[config.mk]
export PLATFORM = ihp-sg13g2
export DESIGN_NAME = reg_writeback_ctrl
export DESIGN_NICKNAME = d
export VERILOG_FILES = /design/src/rtl/reg_writeback_ctrl_pkg.sv /design/src/rtl/reg_writeback_ctrl_wb_fifo.sv /design/src/rtl/reg_writeback_ctrl.sv
export SDC_FILE = /design/constraint.sdc
export NUM_CORES = 1
export LEC_CHECK = 0
export BUFFER_PORTS_ARGS = -buffer_cell sg13g2_buf_2
export CAP_MARGIN = 20
export CORE_ASPECT_RATIO = 1.5
export CORE_MARGIN = 17
export CORE_UTILIZATION = 50
export DETAILED_ROUTE_END_ITERATION = 10
export MAX_ROUTING_LAYER = Metal4
export PLACE_DENSITY = 0.86
export REMOVE_ABC_BUFFERS = 1
export SYNTH_ARGS = -nofsm -noshare
export SYNTH_HDL_FRONTEND = slang
export SYNTH_SLANG_ARGS = --single-unit
[constraint.sdc]
create_clock -name clk -period 2.92 [get_ports clk]
set_clock_uncertainty 0.05 [all_clocks]
set_input_delay 0.73 -clock clk [delete_from_list [all_inputs] [get_ports clk]]
set_output_delay 0.73 -clock clk [all_outputs]
set_load 0.005 [all_outputs]
[src/rtl/reg_writeback_ctrl_pkg.sv]
// reg_writeback_ctrl_pkg: shared widths, zero-register address and write-source encoding
package reg_writeback_ctrl_pkg;
  localparam int ADDR_W = 4;
  localparam int DATA_W = 16;
  localparam int NUM_REGS = 16;
  localparam logic [ADDR_W-1:0] ZERO_ADDR = '0;
  typedef enum logic [1:0] {SRC_NONE, SRC_ALU, SRC_MEM} wb_src_e;
endpackage

[src/rtl/reg_writeback_ctrl_wb_fifo.sv]
// wb_fifo: synchronous FIFO buffering memory results ahead of the write port
module wb_fifo
  import reg_writeback_ctrl_pkg::*;
#(
  parameter int W = ADDR_W + DATA_W,
  parameter int DEPTH = 2,
  localparam int PW = $clog2(DEPTH),
  localparam int CW = $clog2(DEPTH + 1)
) (
  input  logic          clk,
  input  logic          nClear,
  input  logic          push,
  input  logic          pop,
  input  logic [W-1:0]  din,
  output logic [W-1:0]  dout,
  output logic [CW-1:0] count
);
  logic [W-1:0] mem_q [DEPTH];
  logic [W-1:0] mem_d [DEPTH];
  logic [PW-1:0] wr_q, wr_d, rd_q, rd_d;
  logic [CW-1:0] count_q, count_d;
  // next pointers, occupancy and storage; push and pop may share an edge
  always_comb begin
    mem_d = mem_q;
    if (push) mem_d[wr_q] = din;
    wr_d = push ? wr_q + 1'b1 : wr_q;
    rd_d = pop ? rd_q + 1'b1 : rd_q;
    count_d = count_q + CW'(push) - CW'(pop);
  end
  // pointers clear on nClear; storage contents need no reset
  always_ff @(posedge clk) begin
    if (!nClear) begin
      wr_q <= '0;
      rd_q <= '0;
      count_q <= '0;
    end else begin
      wr_q <= wr_d;
      rd_q <= rd_d;
      count_q <= count_d;
    end
    mem_q <= mem_d;
  end
  assign dout = mem_q[rd_q];
  assign count = count_q;
endmodule

[src/rtl/reg_writeback_ctrl.sv]
// reg_writeback_ctrl: arbitrates ALU and buffered load results onto the register file write port
module reg_writeback_ctrl
  import reg_writeback_ctrl_pkg::*;
#(
  parameter int FIFO_DEPTH = 2,
  parameter int STARVE_LIMIT = 4
) (
  input  logic                clk,
  input  logic                nClear,
  input  logic                alu_valid,
  input  logic [ADDR_W-1:0]   alu_addr,
  input  logic [DATA_W-1:0]   alu_data,
  output logic                alu_stall,
  input  logic                mem_valid,
  output logic                mem_ready,
  input  logic [ADDR_W-1:0]   mem_addr,
  input  logic [DATA_W-1:0]   mem_data,
  input  logic                rsv_valid,
  input  logic [ADDR_W-1:0]   rsv_addr,
  output logic [ADDR_W-1:0]   Caddr,
  output logic [DATA_W-1:0]   C,
  output logic                load,
  output logic [NUM_REGS-1:0] pending
);
  localparam int CW = $clog2(FIFO_DEPTH + 1);
  localparam int SW = $clog2(STARVE_LIMIT + 1);
  logic [CW-1:0] fifo_count;
  logic [ADDR_W+DATA_W-1:0] fifo_head;
  logic nonempty, push, pop;
  wb_src_e src;
  logic [ADDR_W-1:0] win_addr, caddr_q, caddr_d;
  logic [DATA_W-1:0] win_data, c_q, c_d;
  logic load_q, load_d;
  logic [SW-1:0] starve_q, starve_d;
  logic [NUM_REGS-1:0] pending_q, pending_d;
  assign nonempty = fifo_count != '0;
  assign mem_ready = nClear && (fifo_count < CW'(FIFO_DEPTH));
  assign alu_stall = nClear && alu_valid && nonempty && (starve_q == SW'(STARVE_LIMIT));
  assign push = mem_valid && mem_ready;
  wb_fifo #(.W(ADDR_W + DATA_W), .DEPTH(FIFO_DEPTH)) u_fifo (
    .clk(clk),
    .nClear(nClear),
    .push(push),
    .pop(pop),
    .din({mem_addr, mem_data}),
    .dout(fifo_head),
    .count(fifo_count)
  );
  // pick the winner, form the next write, starvation count and pending set
  always_comb begin
    src = (alu_valid && !alu_stall) ? SRC_ALU : nonempty ? SRC_MEM : SRC_NONE;
    pop = nClear && src == SRC_MEM;
    win_addr = src == SRC_ALU ? alu_addr : fifo_head[ADDR_W+DATA_W-1:DATA_W];
    win_data = src == SRC_ALU ? alu_data : fifo_head[DATA_W-1:0];
    load_d = src != SRC_NONE && win_addr != ZERO_ADDR;
    caddr_d = load_d ? win_addr : caddr_q;
    c_d = load_d ? win_data : c_q;
    starve_d = (!nonempty || pop) ? '0 :
               (src == SRC_ALU && starve_q != SW'(STARVE_LIMIT)) ? starve_q + 1'b1 : starve_q;
    pending_d = pending_q;
    if (load_d) pending_d[win_addr] = 1'b0;
    if (rsv_valid && rsv_addr != ZERO_ADDR) pending_d[rsv_addr] = 1'b1;
  end
  // register the write port, starvation counter and scoreboard
  always_ff @(posedge clk) begin
    if (!nClear) begin
      caddr_q <= '0;
      c_q <= '0;
      load_q <= 1'b0;
      starve_q <= '0;
      pending_q <= '0;
    end else begin
      caddr_q <= caddr_d;
      c_q <= c_d;
      load_q <= load_d;
      starve_q <= starve_d;
      pending_q <= pending_d;
    end
  end
  assign Caddr = caddr_q;
  assign C = c_q;
  assign load = load_q;
  assign pending = pending_q;
endmodule

==> metrics, run 1 <==
share of cells above drive strength 1 16.6%; Worst-Skew Late Latency 0.29 ns; pre-CTS WS 0.667 ns; Tcrit/Tclk final 69.1%; Top FF cell, synth dfrbpq_1; clock period minus worst slack 2.02 ns; CTS Sinks 83; Min-Delay Path Class reg2reg; Setup CP Type in2out; final hold viol count 0; CTS Hold Bufs 0; Clock Path Buffers 2; synth unique cells 32; synthesized area 7990 µm²; initial antenna violation count 0; Worst-path clk slew 0.03 ns; failing checks fanout limit; routed len/inst 27.1 µm; crit path max fanout 8; Synth top area share 50.9%; Final ANT Viol Nets 0; full die area 25,900 µm²; nature of the critical path endpoint primary output; post-CTS sizing 0; Max Freq 0.496 GHz; Inserted Diodes 0; setup_tns 0 ns; starting density of the core 51.4%; WP data arrival 1.24 ns; Top cell by count, worst path buf_2; max-slew violations 0; top post-synthesis cells by area dfrbpq_1 (51%), mux2_1 (14%), nor3_1 (4.5%), o21ai_1 (3.6%), a221oi_1 (3.1%); worst-path cell chain buf_2, nand2_1, or4_1, inv_4, buf_2; Detailed Routing Iterations Pass 1 5; final std cell area, no fill 10,100 µm²; top cells by count, synth dfrbpq_1 (83), mux2_1 (61), nor3_1 (40); max-cap check violation count 0; Crit-path slowest cell or4_1; status complete, but fails checks; chip height 189 µm; Crit path largest cell delay 0.21 ns; first-pass GRT wire length 27,200 µm; # Taps 0; CTS tree built; Slew @ Worst Pin 0.512 ns; vias in the first global route 3,864; fin nets 677; post-DP HPWL 13,500 µm; Min-Delay Startpoint Caddr[1]; Fillers 741; CP Launch Point nClear; Tot Pwr 3.49 mW; VDD IR-drop max 5830 µV; H-tree depth 4; Metal2 WL 9850 µm; Root Buffer buf_8; P_leak 409 nW; Syn-to-layout area delta 26.4%; flops & latches, synth 83; Initial DRC Count 355; final WL 17,300 µm; final worst slack 0.903 ns; worst reg2reg path startpoint starve_q[0]; vias per cell 6.07; max-fanout violation count 1; CORE AREA 15,500 µm²; grt ovf 0; CTS buffer count 17; largest net degree at the start of global routing 17; most frequent cell after synthesis dfrbpq_1; gr usage total 13.1%; Yosys warning count 1; DR DRC count 0; Boundary Pins 88; highest routed layer Metal4; Post-DP Area 9280 µm²; Power Density 346 nW/µm²; # Post-CTS Setup Buffers 0; gpl congestion 0.653; vias post-DR 3,880; Seq/Total Area, Yosys 50.9%; Metal4 WL 1170 µm; post-synth top area cell dfrbpq_1; Routed Metal3 length 6300 µm; cell row count 40; Slew HR 79.6%; synthesized area per cell 18.1 µm²; CP Launch Type primary input; Post-Synthesis Cells 441; PortBufs 86; Final setup viols 0; Required @ worst endpoint 2.14 ns; RSZ-0062 raised after global routing false; die span in x 137 µm
[worst max-delay path: cells and delay by family]
kind                   cells  cell delay [ns]
AND/OR/NAND/NOR            2             0.29
buffers and inverters      3             0.21
[layer usage]
layer | GRT usage (%) | vias to the layer above
Metal4 | 0.878 | 0
Metal1 | - | 1941
Metal5 | - | -
Metal2 | 27.1 | 1763
Metal3 | 11.8 | 176
[cell usage in the layout, fill, tap and decap left out]
cell and instances:
and3_2 1, nor2b_1 23, a21o_1 7, or2_1 1
nor4_1 1, o21ai_1 32, nor3_1 40, nor2_2 1
tielo 1, nor2_1 18, and2_1 19, nand3b_1 4
and3_1 7, tiehi 83, buf_2 86, nand2b_1 6
nand3_1 10, dfrbpq_1 83, or3_1 1, buf_1 37
inv_4 1, inv_1 20, nand4_1 5, xnor2_1 3
nand2_1 33, mux2_1 61, buf_8 1, or4_1 1
a21oi_1 5, buf_16 16, a221oi_1 17, a22oi_1 15
[cells by family (layout without fill, tap and decap cells)]
logic type             count (synthesis)  after routing  synth area share, %
AO/OA/AOI/OAI                         76             76                 10.4
buffers and inverters                 45            161                 5.02
AND/OR/NAND/NOR                      171            171                 19.1
XOR/XNOR                               3              3                0.545
flip-flops                            83             83                 50.9
multiplexers                          61             61                 13.9
other                                  2             84                0.182
[final cells by class]
class | count | area, µm² | area share (%)
clock buffer | 17 | 749 | 7.42
clock inverter | 13 | 70.8 | 0.700
inverter | 8 | 49.0 | 0.485
multi-input combinational | 311 | 3510 | 34.7
sequential | 83 | 4070 | 40.2
tie | 84 | 610 | 6.03
timing repair buffer | 123 | 1050 | 10.4
[state kept, by name (all words and copies together), names as in the netlist]
name / cells
C: 16
Caddr: 4
load: 1
pending: 15
starve_q: 3
u_fifo.count: 2
u_fifo.mem_q: 40
u_fifo.rd_q: 1
u_fifo.wr_q: 1
[metrics by stage]
step | hold WS (ns) | utilization (%) | std cells
global route | 0.274 | 65.0 | 639
floorplan | 0.229 | - | 486
detailed placement | 0.249 | 59.8 | 609
CTS | 0.258 | 65.0 | 639
global placement | 0.236 | 59.8 | 609
finish | 0.254 | 65.0 | 639
[power breakdown]
group,internal (mW),switching (mW)
combinational,0.226,0.185
sequential,1.80,0.0830
clock,0.832,0.370
total,2.86,0.637
[path summary, 6_finish.rpt]
| kind | endpoint | slack (ns) | cells past startpoint |
|---|---|---|---|
| max | alu_stall | 0.90 | 5 |
| min | Caddr[1] | 0.25 | 2 |
| max reg2reg | C[6] | 1.05 | 8 |
| min reg2reg | Caddr[1] | 0.25 | 2 |
Note: power is estimated with default switching activity, not from simulation.
==> run 2: changes to the inputs <==
- ABC_AREA: not set -> 1
- PLACE_DENSITY: 0.86 -> 0.87
- clock period: 2.92 -> 2.1 ns (I/O delays scaled with it)
==> run 2 against run 1 <==
The flow still finishes with violations (fanout limit). Hold slack lost 0.022 ns. Die area shrank 5.6%. Global-route usage shrank 0.65 points. Count of clock-buffer cells in the layout is the same. Flip-flop and latch count is the same. Highest routed layer unchanged.
==> metrics, run 2 <==
Reg with most FFs u_fifo.mem_q (unchanged); vias in the first global route 3,876 (was 3,864); worst-path cell chain inv_1, buf_1, o21ai_1, nand2b_1, nand2_1, nor2_2, nand2_2, buf_1, buf_1, nand3_1, nand2_1, nor2_1 (was buf_2, nand2_1, or4_1, inv_4, buf_2); vias post-DR 3,906 (was 3,880); Top cell by count, worst path buf_1 (was buf_2); failing checks fanout limit (unchanged); top post-synthesis cells by area dfrbpq_1 (55%), nand2_1 (13%), a21oi_1 (9.3%), nor2_1 (6.1%), o21ai_1 (3.1%) (was dfrbpq_1 (51%), mux2_1 (14%), nor3_1 (4.5%), o21ai_1 (3.6%), a221oi_1 (3.1%)); Final setup viols 0 (unchanged); Crit path largest cell delay 0.25 ns (was 0.21 ns); setup_tns 0 ns (unchanged); first-pass GRT wire length 24,500 µm (was 27,200 µm); max-slew violations 0 (unchanged); # Taps 0 (unchanged); VDD IR-drop max 5140 µV (was 5830 µV); Reg area 4070 µm² (unchanged); P_leak 341 nW (was 409 nW); chip height 183 µm (was 189 µm); Clock Path Buffers 2 (unchanged); pre-CTS WS 0.0416 ns (was 0.667 ns); clock period minus worst slack 1.80 ns; Initial DRC Count 425 (was 355); Seq/Total Area, Yosys 54.8% (was 50.9%); CTS buffer count 17 (unchanged); Routed Metal3 length 5770 µm (was 6300 µm); Tot Pwr 4.71 mW (was 3.49 mW); final WL 15,500 µm (was 17,300 µm); PortBufs 86 (unchanged); grt Metal3 use 12.0% (was 11.8%); crit path max fanout 8 (unchanged); CTS Sinks 83 (unchanged); R2R Setup Slk 0.30 ns (was 1.05 ns); gpl congestion 0.618 (was 0.653); synthesized area per cell 14.8 µm² (was 18.1 µm²); synthesized area 7420 µm² (was 7990 µm²); Fillers 693 (was 741); CTS Hold Bufs 0 (unchanged); Multi-input gate area 2920 µm² (was 3510 µm²); DR DRC count 0 (unchanged); CP Launch Type flop (was primary input); synth unique cells 24 (was 32); Tcrit/Tclk final 85.6%; RSZ-0062 raised after global routing false (unchanged); Slew @ Worst Pin 0.300 ns (was 0.512 ns); hold_ws 0.232 ns (was 0.254 ns); fin nets 752 (was 677); grt ovf 0 (unchanged); CTS tree built (unchanged); H-tree depth 4 (unchanged); status complete, but fails checks (unchanged); Worst-path clk slew 0.03 ns (about the same); routed len/inst 21.7 µm (was 27.1 µm); Root Buffer buf_8 (unchanged); Metal4 Use GR 0.662% (was 0.878%); Inserted Diodes 0 (unchanged); Detailed Routing Iterations Pass 1 5 (unchanged); top cells by count, synth nand2_1 (132), dfrbpq_1 (83), a21oi_1 (76) (was dfrbpq_1 (83), mux2_1 (61), nor3_1 (40)); WP data arrival 1.92 ns (was 1.24 ns); Post-Synthesis Cells 501 (was 441); largest net degree at the start of global routing 17 (unchanged); # Post-CTS Setup Buffers 0 (unchanged); Boundary Pins 88 (unchanged); die span in x 133 µm (was 137 µm); max-fanout violation count 1 (unchanged); Slew HR 88.0% (was 79.6%); Top FF cell, synth dfrbpq_1 (unchanged); final worst slack 0.302 ns (was 0.903 ns); Final ANT Viol Nets 0 (unchanged); vias per cell 5.47 (was 6.07); Synth top area share 54.8% (was 50.9%); flops & latches, synth 83 (unchanged); Crit-path slowest cell dfrbpq_1 (was or4_1); initial antenna violation count 0 (unchanged); full die area 24,400 µm² (was 25,900 µm²); Max Freq 0.556 GHz; Required @ worst endpoint 2.22 ns (was 2.14 ns); nature of the critical path endpoint flop (was primary output); Global Route Metal2 Usage 24.9% (was 27.1%); Power Density 485 nW/µm² (was 346 nW/µm²); most common cell after layout, fill and taps aside nand2_1 (was buf_2); Min-Delay Path Class reg2reg (unchanged); post-synth top area cell dfrbpq_1 (unchanged); post-DP HPWL 12,400 µm (was 13,500 µm); Metal2 WL 8660 µm (was 9850 µm); share of cells above drive strength 1 17.5% (was 16.6%); Worst-Skew Late Latency 0.29 ns (about the same); post-CTS sizing 0 (unchanged); max-cap check violation count 0 (unchanged); Syn-to-layout area delta 30.8% (was 26.4%); max reg flops 40 (unchanged); Setup CP Type reg2reg (was in2out); cell row count 38 (was 40); final hold viol count 0 (unchanged); CORE AREA 14,200 µm² (was 15,500 µm²); gr usage total 12.5% (was 13.1%); Yosys warning count 1 (unchanged); most frequent cells in the layout nand2_1 (132), buf_2 (87), dfrbpq_1 (83), tiehi (83), a21oi_1 (76) (was buf_2 (86), dfrbpq_1 (83), tiehi (83)); most frequent cell after synthesis nand2_1 (was dfrbpq_1); Metal4 WL 1080 µm (was 1170 µm); starting density of the core 52.2% (was 51.4%); most used routing layer Metal2 (unchanged)
-- run 2: through the flow --
| step | instances | cell area [µm²] | util (%) |
|---|---|---|---|
| finish | 714 | 9710 | 68.3 |
| global route | 714 | 9710 | 68.3 |
| CTS | 714 | 9710 | 68.3 |
| detailed placement | 684 | 8890 | 62.6 |
| global placement | 683 | 8880 | 62.5 |
| floorplan | 559 | 7810 | - |
-- run 2: cell families (layout without fill, tap and decap cells) --
| logic type | after synthesis | in the layout | share of synthesized area (%) |
|---|---|---|---|
| AOI/OAI and AO/OA | 103 | 103 | 12.7 |
| other | 2 | 84 | 0.196 |
| buffers and inverters | 63 | 194 | 5.67 |
| muxes | 1 | 1 | 0.245 |
| xor gates and xnor gates | 2 | 2 | 0.391 |
| and+or+nand+nor | 247 | 247 | 26.0 |
| DFF | 83 | 83 | 54.8 |
-- run 2: where the power goes --
part / total [mW] / internal, mW / switching (mW)
Clock: 1.66 / 1.16 / 0.506
Sequential: 2.55 / 2.45 / 0.0929
Combinational: 0.494 / 0.202 / 0.292
-- run 2: cell type report --
| type | instances | area share [%] |
|---|---|---|
| Timing Repair Buffer | 125 | 11.0 |
| Tie cell | 84 | 6.28 |
| Inverter | 39 | 2.26 |
| Sequential cell | 83 | 41.9 |
| Multi-Input combinational cell | 353 | 30.1 |
| Clock inverter | 13 | 0.729 |
| Clock buffer | 17 | 7.72 |
-- run 2: critical path: cells and delay by family (launching register included) --
family,cells,cell delay (ns)
simple gates,7,0.68
flops,1,0.25
buf+inv,4,0.57
compound gates,1,0.14
-- run 2: path summary, 6_finish.rpt --
| kind | from | endpoint | cells past startpoint |
|---|---|---|---|
| worst max-delay path | u_fifo.rd_q | C[1] | 12 |
| worst min-delay path | starve_q[0] | starve_q[0] | 1 |
| worst max register to register | u_fifo.rd_q | C[1] | 12 |
| worst min register to register | starve_q[0] | starve_q[0] | 1 |
-- run 2: routing by layer --
layer,up-vias,part of all wire [%]
Metal4,0,7.0
Metal5,-,0
Metal2,1744,56
Metal3,157,37
Metal1,2005,-
==> run 3: changes to the inputs <==
- REMOVE_ABC_BUFFERS: 1 -> not set
==> run 3 against run 2 <==
The run still ends with fanout limit unresolved. Total power down 0.15%. Critical path depth is 6 lower. Routed wire length decreased by 4.7%. Final cell count shrank 0.98%. Non-clock buffer count is 7 lower. Global-route usage fell by 0.49 points. Via count decreased by 3.1%. Clock power about the same. Sequential share of layout area is 0.25 points higher. First-iteration DRC count is 38% lower. Setup slack better by 0.13 ns. Fmax is 7.9% higher. Critical endpoint is now alu_stall.
==> metrics, run 3 (same netlist as run 2, synthesis figures left out) <==
status complete, but fails checks (unchanged); failing checks fanout limit (unchanged); Setup CP Type in2out (was reg2reg); Cells on Worst Hold Path 1 (unchanged); Inserted Diodes 0 (unchanged); post-CTS sizing 0 (unchanged); Initial DRC Count 263 (was 425); full die area 24,400 µm² (unchanged); crit path max fanout 6 (was 8); vias post-DR 3,785 (was 3,906); FF-to-FF path depth 11 (was 12); Reg area 4070 µm² (unchanged); nature of the critical path endpoint primary output (was flop); Crit path largest cell delay 0.13 ns (was 0.25 ns); Max Freq 0.600 GHz (was 0.556 GHz); # Taps 0 (unchanged); # Post-CTS Setup Buffers 0 (unchanged); cell row count 38 (unchanged); Boundary Pins 88 (unchanged); initial antenna violation count 0 (unchanged); CTS Sinks 83 (unchanged); P_leak 346 nW (was 341 nW); routed len/inst 20.9 µm (was 21.7 µm); CP top delay family simple AND/OR/NAND/NOR gates (unchanged); Min-Delay Path Class reg2reg (unchanged); Slew HR 89.5% (was 88.0%); Tcrit/Tclk final 79.4% (was 85.6%); most common cell after layout, fill and taps aside nand2_1 (unchanged); fin util 67.9% (was 68.3%); CTS tree built (unchanged); crit path buf inv count 3 (was 4); post-DP HPWL 12,000 µm (was 12,400 µm); max-cap check violation count 0 (unchanged); largest net degree at the start of global routing 17 (unchanged); Detailed Routing Iterations Pass 1 4 (was 5); max reg flops 40 (unchanged); Reg with most FFs u_fifo.mem_q (unchanged); CTS buffer count 17 (unchanged); Root Buffer buf_8 (unchanged); Crit-path slowest cell nor2_1 (was dfrbpq_1); first-pass GRT wire length 23,300 µm (was 24,500 µm); Fillers 684 (was 693); clock period minus worst slack 1.67 ns (was 1.80 ns); final WL 14,800 µm (was 15,500 µm); WP depth 6 (was 12); max-slew violations 0 (unchanged); Clock Path Buffers 2 (unchanged); Power Density 487 nW/µm² (was 485 nW/µm²); share of cells above drive strength 1 17.5% (about the same); Worst-Skew Late Latency 0.30 ns (was 0.29 ns); die span in x 133 µm (unchanged); vias in the first global route 3,762 (was 3,876); worst-path cell chain buf_2, inv_2, nor2_1, nand2_1, nor2_1, buf_2 (was inv_1, buf_1, o21ai_1, nand2b_1, nand2_1, nor2_2, nand2_2, buf_1, buf_1, nand3_1, nand2_1, nor2_1); CTS Hold Bufs 0 (unchanged); Worst-path clk slew 0.03 ns (about the same); Final setup viols 0 (unchanged); VDD IR-drop max 8370 µV (was 5140 µV); grt ovf 0 (unchanged); Syn-to-layout area delta 30.0% (was 30.8%); CORE AREA 14,200 µm² (unchanged); Required @ worst endpoint 1.52 ns (was 2.22 ns); H-tree depth 4 (unchanged); chip height 183 µm (unchanged); hold_ws 0.236 ns (was 0.232 ns); CP Launch Type primary input (was flop); DR DRC count 0 (unchanged); vias per cell 5.35 (was 5.47); setup_tns 0 ns (unchanged); PortBufs 86 (unchanged); Final ANT Viol Nets 0 (unchanged); most frequent cells in the layout nand2_1 (132), buf_2 (87), dfrbpq_1 (83), tiehi (83), a21oi_1 (76) (unchanged); gr usage total 12.0% (was 12.5%); fin nets 745 (was 752); final hold viol count 0 (unchanged); RSZ-0062 raised after global routing false (unchanged); Multi-input gate area 2920 µm² (unchanged); Slew @ Worst Pin 0.264 ns (was 0.300 ns); max-fanout violation count 1 (unchanged); gpl congestion 0.594 (was 0.618); starting density of the core 52.2% (unchanged); WP data arrival 1.09 ns (was 1.92 ns)
-- run 3: report_power, final --
part           switching, mW  internal [mW]
sequential            0.0909           2.45
clock                  0.509           1.16
combinational          0.285          0.200
-- run 3: layer usage --
metal   routed length, µm  track usage, %  part of all wire [%]  vias to the layer above
Metal1                  -               -                     -                     1990
Metal2               8220            24.0                    56                     1669
Metal3               5670            11.7                    38                      126
Metal4                891           0.378                   6.0                        0
Metal5                  0               -                     0                        -
-- run 3: worst reg2reg max path, stage by stage, from the launching register on --
cell and delay (ns):
dfrbpq_1 0.26, inv_1 0.17, o21ai_1 0.17, nand2b_1 0.11
nand2_1 0.14, nor2_2 0.10, nand2_2 0.12, nand2_2 0.10
inv_4 0.06, buf_2 0.14, nor2_2 0.06, nor2_1 0.04
-- run 3: final cells by class --
type	count	share of cell area [%]
repair buffers	118	10.5
tie cells	84	6.32
clock inverters	13	0.733
multi-input cells	353	30.2
inverters	39	2.28
clock buffers	17	7.77
flip-flops and latches	83	42.1
-- run 3: path summary, 6_finish.rpt --
check	from	end	slack, ns
max	nClear	alu_stall	0.43
min	starve_q[0]	starve_q[0]	0.24
max reg2reg	u_fifo.rd_q	C[6]	0.47
min reg2reg	starve_q[0]	starve_q[0]	0.24
-- run 3: per-stage QoR --
stage | worst slack (ns) | cell area [µm²] | power [mW] | instances
after floorplan | 0.483 | 8010 | 2.85 | 583
after global placement | 0.294 | 8830 | 3.01 | 677
after detailed placement | 0.181 | 8830 | 3.04 | 677
after CTS | 0.425 | 9650 | 4.72 | 707
after global routing | 0.328 | 9650 | 4.89 | 707
final | 0.433 | 9650 | 4.70 | 707
